--- src/rtl/reservation_station_aged_if.sv ---
// reservation_station_aged_if: control payload type and the issue/wake-up/dispatch bundle of the aged reservation station.
package reservation_station_aged_pkg;
  typedef struct packed {
    logic       sub;
    logic [2:0] op;
  } add_sub_decode_t;
endpackage

interface reservation_station_aged_if #(
  parameter int OPERANDS = 2,
  parameter int RS_DEPTH = 8,
  parameter int RS_ID_WIDTH = 5,
  parameter int CDB_PORTS = 2,
  parameter type CONTROL_TYPE = reservation_station_aged_pkg::add_sub_decode_t
);
  logic flush;
  logic take_valid, take_ready;
  logic [OPERANDS-1:0] op_value_valid_in;
  logic [OPERANDS-1:0][RS_ID_WIDTH-1:0] op_rs_id_in;
  logic [OPERANDS-1:0][31:0] op_value_in;
  CONTROL_TYPE control_in;
  logic [RS_ID_WIDTH-1:0] id_taken;
  logic [CDB_PORTS-1:0] cdb_valid;
  logic [CDB_PORTS-1:0][RS_ID_WIDTH-1:0] cdb_tag;
  logic [CDB_PORTS-1:0][31:0] cdb_value;
  logic output_valid, output_ready;
  logic [OPERANDS-1:0][31:0] op_value_out;
  CONTROL_TYPE control_out;
  logic [RS_ID_WIDTH-1:0] op_rs_id_out;
  logic [$clog2(RS_DEPTH+1)-1:0] occupancy;
  modport master (
    output flush, take_valid, op_value_valid_in, op_rs_id_in, op_value_in, control_in,
           cdb_valid, cdb_tag, cdb_value, output_ready,
    input  take_ready, id_taken, output_valid, op_value_out, control_out, op_rs_id_out, occupancy
  );
  modport slave (
    input  flush, take_valid, op_value_valid_in, op_rs_id_in, op_value_in, control_in,
           cdb_valid, cdb_tag, cdb_value, output_ready,
    output take_ready, id_taken, output_valid, op_value_out, control_out, op_rs_id_out, occupancy
  );
endinterface

--- src/rtl/reservation_station_aged.sv ---
// reservation_station_aged: reservation station with CDB wake-up and oldest-ready-first dispatch.
module reservation_station_aged #(
  parameter int OPERANDS = 2,
  parameter int RS_OFFSET = 0,
  parameter int RS_DEPTH = 8,
  parameter int RS_ID_WIDTH = 5,
  parameter int CDB_PORTS = 2,
  parameter type CONTROL_TYPE = reservation_station_aged_pkg::add_sub_decode_t
) (
  input logic clk,
  input logic rst,
  reservation_station_aged_if.slave io
);
  localparam int AW = $clog2(RS_DEPTH);
  localparam int OW = $clog2(RS_DEPTH + 1);
  logic [RS_DEPTH-1:0] valid_q, valid_d;
  CONTROL_TYPE [RS_DEPTH-1:0] ctrl_q, ctrl_d;
  logic [RS_DEPTH-1:0][OPERANDS-1:0] vv_q, vv_d;
  logic [RS_DEPTH-1:0][OPERANDS-1:0][RS_ID_WIDTH-1:0] tag_q, tag_d;
  logic [RS_DEPTH-1:0][OPERANDS-1:0][31:0] val_q, val_d;
  logic [RS_DEPTH-1:0][AW-1:0] age_q, age_d;
  logic [OW-1:0] occ_q, occ_d;
  logic [AW-1:0] free_idx, sel_idx, sel_age;
  logic sel_found, take, disp;
  always_comb begin
    free_idx = '0;
    for (int i = RS_DEPTH - 1; i >= 0; i--) free_idx = valid_q[i] ? free_idx : AW'(i);
  end
  // Ages are unique among valid entries, so the smallest ready age is the oldest ready entry.
  always_comb begin
    sel_found = 1'b0;
    sel_idx = '0;
    sel_age = '0;
    for (int i = 0; i < RS_DEPTH; i++) begin
      if (valid_q[i] && &vv_q[i] && (!sel_found || age_q[i] < sel_age)) begin
        sel_found = 1'b1;
        sel_idx = AW'(i);
        sel_age = age_q[i];
      end
    end
  end
  assign io.take_ready = ~&valid_q;
  assign io.id_taken = RS_ID_WIDTH'(free_idx) + RS_ID_WIDTH'(RS_OFFSET);
  assign io.output_valid = sel_found;
  assign io.op_value_out = val_q[sel_idx];
  assign io.control_out = ctrl_q[sel_idx];
  assign io.op_rs_id_out = RS_ID_WIDTH'(sel_idx) + RS_ID_WIDTH'(RS_OFFSET);
  assign io.occupancy = occ_q;
  assign take = io.take_valid & io.take_ready & ~io.flush;
  assign disp = sel_found & io.output_ready & ~io.flush;
  always_comb begin
    valid_d = valid_q;
    ctrl_d = ctrl_q;
    vv_d = vv_q;
    tag_d = tag_q;
    val_d = val_q;
    age_d = age_q;
    occ_d = io.flush ? '0 : occ_q + OW'(take) - OW'(disp);
    for (int i = 0; i < RS_DEPTH; i++) begin
      for (int o = 0; o < OPERANDS; o++) begin
        for (int k = CDB_PORTS - 1; k >= 0; k--) begin
          if (valid_q[i] && !vv_q[i][o] && io.cdb_valid[k] && io.cdb_tag[k] == tag_q[i][o]) begin
            vv_d[i][o] = 1'b1;
            val_d[i][o] = io.cdb_value[k];
          end
        end
      end
      if (disp && valid_q[i] && age_q[i] > sel_age) age_d[i] = age_q[i] - 1'b1;
      if (disp && AW'(i) == sel_idx) valid_d[i] = 1'b0;
      if (take && AW'(i) == free_idx) begin
        valid_d[i] = 1'b1;
        ctrl_d[i] = io.control_in;
        age_d[i] = AW'(occ_q - OW'(disp));
        for (int o = 0; o < OPERANDS; o++) begin
          vv_d[i][o] = io.op_value_valid_in[o];
          tag_d[i][o] = io.op_rs_id_in[o];
          val_d[i][o] = io.op_value_in[o];
          for (int k = CDB_PORTS - 1; k >= 0; k--) begin
            if (!io.op_value_valid_in[o] && io.cdb_valid[k] && io.cdb_tag[k] == io.op_rs_id_in[o]) begin
              vv_d[i][o] = 1'b1;
              val_d[i][o] = io.cdb_value[k];
            end
          end
        end
      end
    end
    if (io.flush) valid_d = '0;
  end
  always_ff @(posedge clk) begin
    if (rst) begin
      valid_q <= '0;
      ctrl_q <= '0;
      vv_q <= '0;
      tag_q <= '0;
      val_q <= '0;
      age_q <= '0;
      occ_q <= '0;
    end else begin
      valid_q <= valid_d;
      ctrl_q <= ctrl_d;
      vv_q <= vv_d;
      tag_q <= tag_d;
      val_q <= val_d;
      age_q <= age_d;
      occ_q <= occ_d;
    end
  end
endmodule

--- src/flat_wrapper.sv ---
// flat-port wrapper written by rule: the top's interface ports become plain ports
module reservation_station_aged_flat 
#(
  parameter int OPERANDS = 2,
  parameter int RS_OFFSET = 0,
  parameter int RS_DEPTH = 8,
  parameter int RS_ID_WIDTH = 5,
  parameter int CDB_PORTS = 2,
  parameter type CONTROL_TYPE = reservation_station_aged_pkg::add_sub_decode_t
)
  (clk, rst, io_flush, io_take_valid, io_op_value_valid_in, io_op_rs_id_in, io_op_value_in, io_control_in, io_cdb_valid, io_cdb_tag, io_cdb_value, io_output_ready, io_take_ready, io_id_taken, io_output_valid, io_op_value_out, io_control_out, io_op_rs_id_out, io_occupancy);
  reservation_station_aged_if #(.OPERANDS(OPERANDS), .RS_DEPTH(RS_DEPTH), .RS_ID_WIDTH(RS_ID_WIDTH), .CDB_PORTS(CDB_PORTS), .CONTROL_TYPE(CONTROL_TYPE)) io_i ();
  input logic clk;
  input logic rst;
  input wire logic [$bits(io_i.flush)-1:0] io_flush;
  input wire logic [$bits(io_i.take_valid)-1:0] io_take_valid;
  input wire logic [$bits(io_i.op_value_valid_in)-1:0] io_op_value_valid_in;
  input wire logic [$bits(io_i.op_rs_id_in)-1:0] io_op_rs_id_in;
  input wire logic [$bits(io_i.op_value_in)-1:0] io_op_value_in;
  input wire logic [$bits(io_i.control_in)-1:0] io_control_in;
  input wire logic [$bits(io_i.cdb_valid)-1:0] io_cdb_valid;
  input wire logic [$bits(io_i.cdb_tag)-1:0] io_cdb_tag;
  input wire logic [$bits(io_i.cdb_value)-1:0] io_cdb_value;
  input wire logic [$bits(io_i.output_ready)-1:0] io_output_ready;
  output wire logic [$bits(io_i.take_ready)-1:0] io_take_ready;
  output wire logic [$bits(io_i.id_taken)-1:0] io_id_taken;
  output wire logic [$bits(io_i.output_valid)-1:0] io_output_valid;
  output wire logic [$bits(io_i.op_value_out)-1:0] io_op_value_out;
  output wire logic [$bits(io_i.control_out)-1:0] io_control_out;
  output wire logic [$bits(io_i.op_rs_id_out)-1:0] io_op_rs_id_out;
  output wire logic [$bits(io_i.occupancy)-1:0] io_occupancy;
  assign io_i.flush = io_flush;
  assign io_i.take_valid = io_take_valid;
  assign io_i.op_value_valid_in = io_op_value_valid_in;
  assign io_i.op_rs_id_in = io_op_rs_id_in;
  assign io_i.op_value_in = io_op_value_in;
  assign io_i.control_in = io_control_in;
  assign io_i.cdb_valid = io_cdb_valid;
  assign io_i.cdb_tag = io_cdb_tag;
  assign io_i.cdb_value = io_cdb_value;
  assign io_i.output_ready = io_output_ready;
  assign io_take_ready = io_i.take_ready;
  assign io_id_taken = io_i.id_taken;
  assign io_output_valid = io_i.output_valid;
  assign io_op_value_out = io_i.op_value_out;
  assign io_control_out = io_i.control_out;
  assign io_op_rs_id_out = io_i.op_rs_id_out;
  assign io_occupancy = io_i.occupancy;
  reservation_station_aged #(.OPERANDS(OPERANDS), .RS_OFFSET(RS_OFFSET), .RS_DEPTH(RS_DEPTH), .RS_ID_WIDTH(RS_ID_WIDTH), .CDB_PORTS(CDB_PORTS), .CONTROL_TYPE(CONTROL_TYPE)) u_core (.clk(clk), .rst(rst), .io(io_i));
endmodule
--- config.mk ---
export PLATFORM = ihp-sg13g2
export DESIGN_NAME = reservation_station_aged_flat
export DESIGN_NICKNAME = d
export VERILOG_FILES = /design/src/rtl/reservation_station_aged_if.sv /design/src/rtl/reservation_station_aged.sv /design/src/flat_wrapper.sv
export SDC_FILE = /design/constraint.sdc
export NUM_CORES = 2
export LEC_CHECK = 0
export ABC_AREA = 1
export BUFFER_PORTS_ARGS = -buffer_cell sg13g2_buf_2
export CAP_MARGIN = 40
export CORE_ASPECT_RATIO = 0.5
export CORE_MARGIN = 22
export CORE_UTILIZATION = 55
export DETAILED_ROUTE_END_ITERATION = 16
export GPL_ROUTABILITY_DRIVEN = 0
export PLACE_DENSITY = 0.74
export SKIP_CTS_REPAIR_TIMING = 1
export SYNTH_ARGS = -nofsm -noshare
export SYNTH_HDL_FRONTEND = slang
export SYNTH_SLANG_ARGS = --single-unit
export TNS_END_PERCENT = 30
--- constraint.sdc ---
create_clock -name clk -period 5.6 [get_ports clk]
set_input_delay 0.56 -clock clk [delete_from_list [all_inputs] [get_ports clk]]
set_output_delay 0.56 -clock clk [all_outputs]
set_load 0.03 [all_outputs]
== Yosys cells after proc, flatten, opt, wreduce, memory -nomap -nowiden ==
Cells that the tools add are included.
Storage, ports and cells
  register bits: 676
  bits of input ports: 161
  output and inout bits: 84
  logic and storage cells: 530
Operators by class
  add/sub/neg operators: 11
  order comparisons: 16
  eq/ne operators: 50
  muxes and demuxes: 155
  bitwise logic cells: 5
  reductions and logical operators: 212
Operators with widths (number)
  $mux 32: 36
  $mux 64: 9
  $bmux 64 s3: 1
  $eq 5x5->1: 36
  $logic_and 1x1->1: 135
  $mux 3: 36
  $mux 1: 61
  $reduce_bool 3->1: 16
  $reduce_bool 2->1: 16
  $logic_not 1->1: 26
  $eq 3x3->1 const A: 8
  $gt 3x3->1: 8
  $sub 3x1->3 const B: 8
  $lt 3x3->1: 7
  $mux 2: 10
  $reduce_and 2->1: 8
  $bmux 4 s3: 1
  $eq 2x3->1 const A: 4
  $reduce_and 8->1: 1
  $logic_or 1x1->1: 7
  $eq 1x3->1 const A: 2
  $logic_not 3->1: 2
  $add 4x1->4: 1
  $and 1x1->1: 4
  6 further kinds: 6

== Longest topological paths before layout ==
  depth after elaboration: 37
  gate-level depth with buffers: 62

== Worst setup path after synthesis ==
OpenSTA, ideal clock, no wires.
  path kind: reg-to-output
  start point: register u_core.valid_q[0]
  end point: output port io_op_value_out[59]
  arrival: 3.993 ns
  required time: 5.040 ns
  path slack: 1.047 ns
  stages on the path, launching flop included: 60
  buffers on the path: 6
  cells stage by stage: dfrbpq_1 > buf_8 > nand2_2 > nor2b_2 > nand3_1 > nand2_1 > nand2_2 > nand2_2 > nand3_1 > nand2_2 > nor2b_1 > nor2_1 > nand2_2 > nand2_2 > nand2_2 > nand2_2 > nand2_2 > nor2b_1 > (+24 left out) > nand2_2 > nand2_2 > nand2_2 > nor2_1 > nor2_2 > nand2_2 > nand3_1 > buf_8 > nand2_2 > o21ai_1 > nand2_2 > buf_8 > inv_8 > buf_16 > buf_8 > buf_8 > a221oi_1 > a21oi_1
Between the ends
  longest elaborated chain between the ends: 32
Ends and longest elaborated chain
  from (decl): line reservation_station_aged.sv:16  | logic [RS_DEPTH-1:0] valid_q, valid_d;
  from (signal assigned): line reservation_station_aged.sv:99  | valid_q <= valid_d;
  $logic_and 1x1->1 *: line reservation_station_aged.sv:35  | if (valid_q[i] && &vv_q[i] && (!sel_found || age_q[i] < sel_age)) begin
  $mux 3 or $mux 1 (tied branches): line reservation_station_aged.sv:35
  $lt 3x3->1 or $logic_not 1->1 (tied branches): line reservation_station_aged.sv:35
  $logic_or 1x1->1: line reservation_station_aged.sv:35
  $logic_and 1x1->1: line reservation_station_aged.sv:35
  $mux 3 or $mux 1 (tied branches): line reservation_station_aged.sv:35
  $lt 3x3->1 or $logic_not 1->1 (tied branches): line reservation_station_aged.sv:35
  $logic_or 1x1->1: line reservation_station_aged.sv:35
  (+17 left out)
  $mux 3 or $mux 1 (tied branches): line reservation_station_aged.sv:35
  $lt 3x3->1 or $logic_not 1->1 (tied branches): line reservation_station_aged.sv:35
  $logic_or 1x1->1: line reservation_station_aged.sv:35
  $logic_and 1x1->1: line reservation_station_aged.sv:35
  $mux 3 *: line reservation_station_aged.sv:35
  named net io_op_rs_id_out[0]: line flat_wrapper.sv:30  | output wire logic [$bits(io_i.op_rs_id_out)-1:0] io_op_rs_id_out;
  $bmux 64 s3 *: line reservation_station_aged.sv:45  | assign io.op_value_out = val_q[sel_idx];
  $mux 64 (implied by the code) *: line reservation_station_aged.sv:45
  to (decl): line flat_wrapper.sv:28  | output wire logic [$bits(io_i.op_value_out)-1:0] io_op_value_out;
Mark *: on every way through the listed nets, which the timed path passes. The rest lies on a longest branch. The select of a mux whose other input is x is not followed.

== Final worst setup path ==
  start point: register u_core.valid_q[0]
  end point: output port io_op_value_out[24]
Between the ends
  longest elaborated chain between the ends: 32
Ends and longest elaborated chain (line)
  $logic_and 1x1->1 *: reservation_station_aged.sv:35
  $mux 3 or $mux 1 (tied branches): reservation_station_aged.sv:35
  $lt 3x3->1 or $logic_not 1->1 (tied branches): reservation_station_aged.sv:35
  $logic_or 1x1->1: reservation_station_aged.sv:35
  $logic_and 1x1->1: reservation_station_aged.sv:35
  $mux 3 or $mux 1 (tied branches): reservation_station_aged.sv:35
  $lt 3x3->1 or $logic_not 1->1 (tied branches): reservation_station_aged.sv:35
  $logic_or 1x1->1: reservation_station_aged.sv:35
  (+16 left out)
  $logic_and 1x1->1: reservation_station_aged.sv:35
  $mux 3 or $mux 1 (tied branches): reservation_station_aged.sv:35
  $lt 3x3->1 or $logic_not 1->1 (tied branches): reservation_station_aged.sv:35
  $logic_or 1x1->1: reservation_station_aged.sv:35
  $logic_and 1x1->1: reservation_station_aged.sv:35
  $mux 3 *: reservation_station_aged.sv:35
  $bmux 64 s3 *: reservation_station_aged.sv:45
  $mux 64 (implied by the code) *: reservation_station_aged.sv:45
Every way passes the cells marked *; elsewhere a longest branch is shown, timed or not. The select of a mux whose other input is x is not followed.

==> results.json <==
{
  "status": "finished, violations left",
  "violations": "fanout limit, setup timing",
  "io_buffers": 240,
  "dp_cells": 7800,
  "ys_seq_area_frac": 0.3838,
  "ys.flop_type": "dfrbpq_1",
  "routed_wl_mm": 299.7,
  "synthTopCellsByCount": "1,162 x o21ai_1, 1,133 x a21oi_1, 1,114 x nand2_1",
  "crit_buf_inv": 7,
  "use_metal4": 0.03330,
  "final.fill_count": 8168,
  "row_count": 73,
  "rsz0062_at_grt": "yes",
  "dpl_cell_area_um2": 93060,
  "crit_slowest_cell": "dfrbpq_1",
  "yosysUniqueCellTypes": 36,
  "grt_pass1_vias": 51520,
  "irDropWorstVdd_mv": 6.009,
  "taps": 0,
  "synthCells": 6786,
  "slowest_delay_ns": 0.18,
  "drc": 0,
  "synth_top_area_share": 0.3838,
  "worst_slack_ns": -0.05194,
  "final_max_slew_viol_count": 0,
  "synthTopCellsByArea": "dfrbpq_1 38%, o21ai_1 12%, a21oi_1 12%",
  "dp_hpwl_mm": 233.4,
  "swShare": 0.1886,
  "path_class": "reg2out",
  "synth_top_area_cell": "dfrbpq_1",
  "cts_buffers": 102,
  "critPathLaunch": "u_core.valid_q[0]",
  "hp-class": "reg2reg",
  "fp.dieW_um": 604.2,
  "nets": 8105,
  "ys_ff_latch": 676,
  "cts.sink_count": 676,
  "power_frac_comb": 0.070,
  "end_kind": "output port",
  "gr-max-usage-layer": "Metal2",
  "regToRegStartpoint": "u_core.valid_q[0]",
  "cp_common_cell": "nand2_2",
  "ios": 245,
  "fin_crit_sh": 1.009,
  "first_pass_iters": 5,
  "use_metal3": 0.3136,
  "hp-start": "u_core.ctrl_q[28]",
  "fp.dieH_um": 324.1,
  "cts_buffer_depth": 3,
  "tightest_slew_ns": 1.362,
  "cpLargestDelayFamily": "simple AND/OR/NAND/NOR gates",
  "root_buffer": "buf_16",
  "cts_tree": "built",
  "layout-drive-gt1-share": 0.07807,
  "yosysMostFrequentCell": "o21ai_1",
  "area_delta_synth_final_pct": 15.74,
  "path_max_fanout": 8,
  "drv_fanout": 1,
  "syn_area_um2": 86290,
  "fin_worst_skew_ns": 0.01838,
  "die-area_um2": 195800,
  "grt_first_pass_wirelength_mm": 422.0,
  "final_area_um2": 99880,
  "timing.fmax_mhz": 176.9,
  "routedWlPerCell_um": 37.67,
  "grt_max_degree": 17,
  "timing_hold_violations_final": 0,
  "clk_pin_slew_worst_paths_ns": 0.03,
  "vias_per_cell": 7.158,
  "cts_htree_levels": 4,
  "pwr_density_cell_nw_per_um2": 120.5,
  "min_period_ns": 5.652,
  "cp.arrival_ns": 5.09,
  "antenna_found_initial": 2,
  "drt_iter0_markers": 6586,
  "insertion_delay_ns": 0.36,
  "synth_area_per_cell_um2": 12.72,
  "start_util": 0.5587,
  "vias": 56940,
  "design.core.area_um2": 154400,
  "drv_cap": 0,
  "relSlewSlack": 0.4567,
  "post-place-ws_ns": -0.04043,
  "switchingPower_mw": 2.269,
  "power_frac_seq": 0.550,
  "ant_nets": 0,
  "p_int_mw": 9.761,
  "cp.required_ns": 5.04,
  "grt_usage": 0.1880,
  "pwr-share-clk": 0.379,
  "critPathLaunchType": "flip-flop",
  "ys_warn_count": 1,
  "setup_viol_count_final": 8,
  "leakage_nw": 3901,
  "overflow": 0,
  "grt_use_metal2": 0.4070,
  "fin_cells": 7955
}
## registers in the layout, summed over array words and instances, names as in the netlist
| name | count |
|---|---|
| u_core.age_q | 24 |
| u_core.ctrl_q | 32 |
| u_core.io.occupancy | 4 |
| u_core.tag_q | 80 |
| u_core.val_q | 512 |
| u_core.valid_q | 8 |
| u_core.vv_q | 16 |
## cell families after synthesis
logic type | synth area share
compound gates | 0.3023
xor+xnor | 0.01077
buf+inv | 0.1134
flops | 0.3838
other cells | 0.0001682
simple gates | 0.1896
## final timing paths
kind                                            end  slack, ns  cells past startpoint
worst max-delay path            io_op_value_out[24]      -0.05                     59
worst min-delay path              u_core.ctrl_q[28]       0.30                      2
worst max register to register      u_core.age_q[9]       0.84                     60
worst min register to register    u_core.ctrl_q[28]       0.30                      2
## cell type report
class | instances | area [µm²] | share of cell area
Tie cell | 680 | 4935 | 0.04941
Sequential cell | 676 | 33120 | 0.3316
Timing Repair Buffer | 1232 | 10690 | 0.1070
Inverter | 404 | 2228 | 0.02231
Clock inverter | 1 | 10.89 | 0.0001090
Multi-Input combinational cell | 4848 | 43760 | 0.4382
Clock buffer | 113 | 5126 | 0.05132
Antenna cell | 1 | 5.443 | 0.00005450
## cells in the final DEF (no fill, tap or decap), types with 6 or more instances in the layout
cell type,count
a21oi_1,1120
a21oi_2,16
a221oi_1,205
a22oi_1,203
and2_1,12
and3_1,33
buf_1,892
buf_16,118
buf_2,238
buf_4,51
buf_8,46
dfrbpq_1,672
inv_1,396
inv_2,6
nand2_1,1104
nand2_2,74
nand2b_1,30
nand3_1,113
nand4_1,26
nor2_1,463
nor2_2,33
nor2b_1,94
nor2b_2,12
nor3_1,29
nor4_1,29
nor4_2,15
o21ai_1,1162
tiehi,676
xnor2_1,43
xor2_1,21
## through the flow
stage                      TNS, ns  hold slack [ns]  power (mW)  utilization
after detailed placement  -0.06852           0.2886       7.461       0.6026
after CTS                   -22.37           0.2967       11.92       0.6359
after floorplan                  0           0.2693       7.159            -
final                      -0.2260           0.2979       12.03       0.6467
after global routing        -24.25           0.3179       12.22       0.6467
after global placement           0           0.2832       7.446       0.6026
## power groups by stage
| stage | combinational, mW | clock, mW | sequential (mW) |
|---|---|---|---|
| global route | 0.905 | 4.69 | 6.62 |
| CTS | 0.790 | 4.51 | 6.62 |
| floorplan | 0.495 | 0 | 6.66 |
| finish | 0.847 | 4.56 | 6.62 |
| detailed placement | 0.785 | 0 | 6.68 |
| global placement | 0.772 | 0 | 6.67 |
## worst register-to-register path: cells and delay by family, from the launching register on
| family | cells | stage delay [ns] |
|---|---|---|
| AND/OR/NAND/NOR | 53 | 3.71 |
| buffers and inverters | 5 | 0.59 |
| flip-flops | 1 | 0.18 |
| AO/OA/AOI/OAI | 2 | 0.15 |
## layer usage
layer / routed length (µm) / part of all wire
Metal2: 117400 / 0.39
Metal3: 134600 / 0.45
Metal4: 41950 / 0.14
Metal5: 5664 / 0.019
No activity file was read; power rests on OpenSTA's default activity.
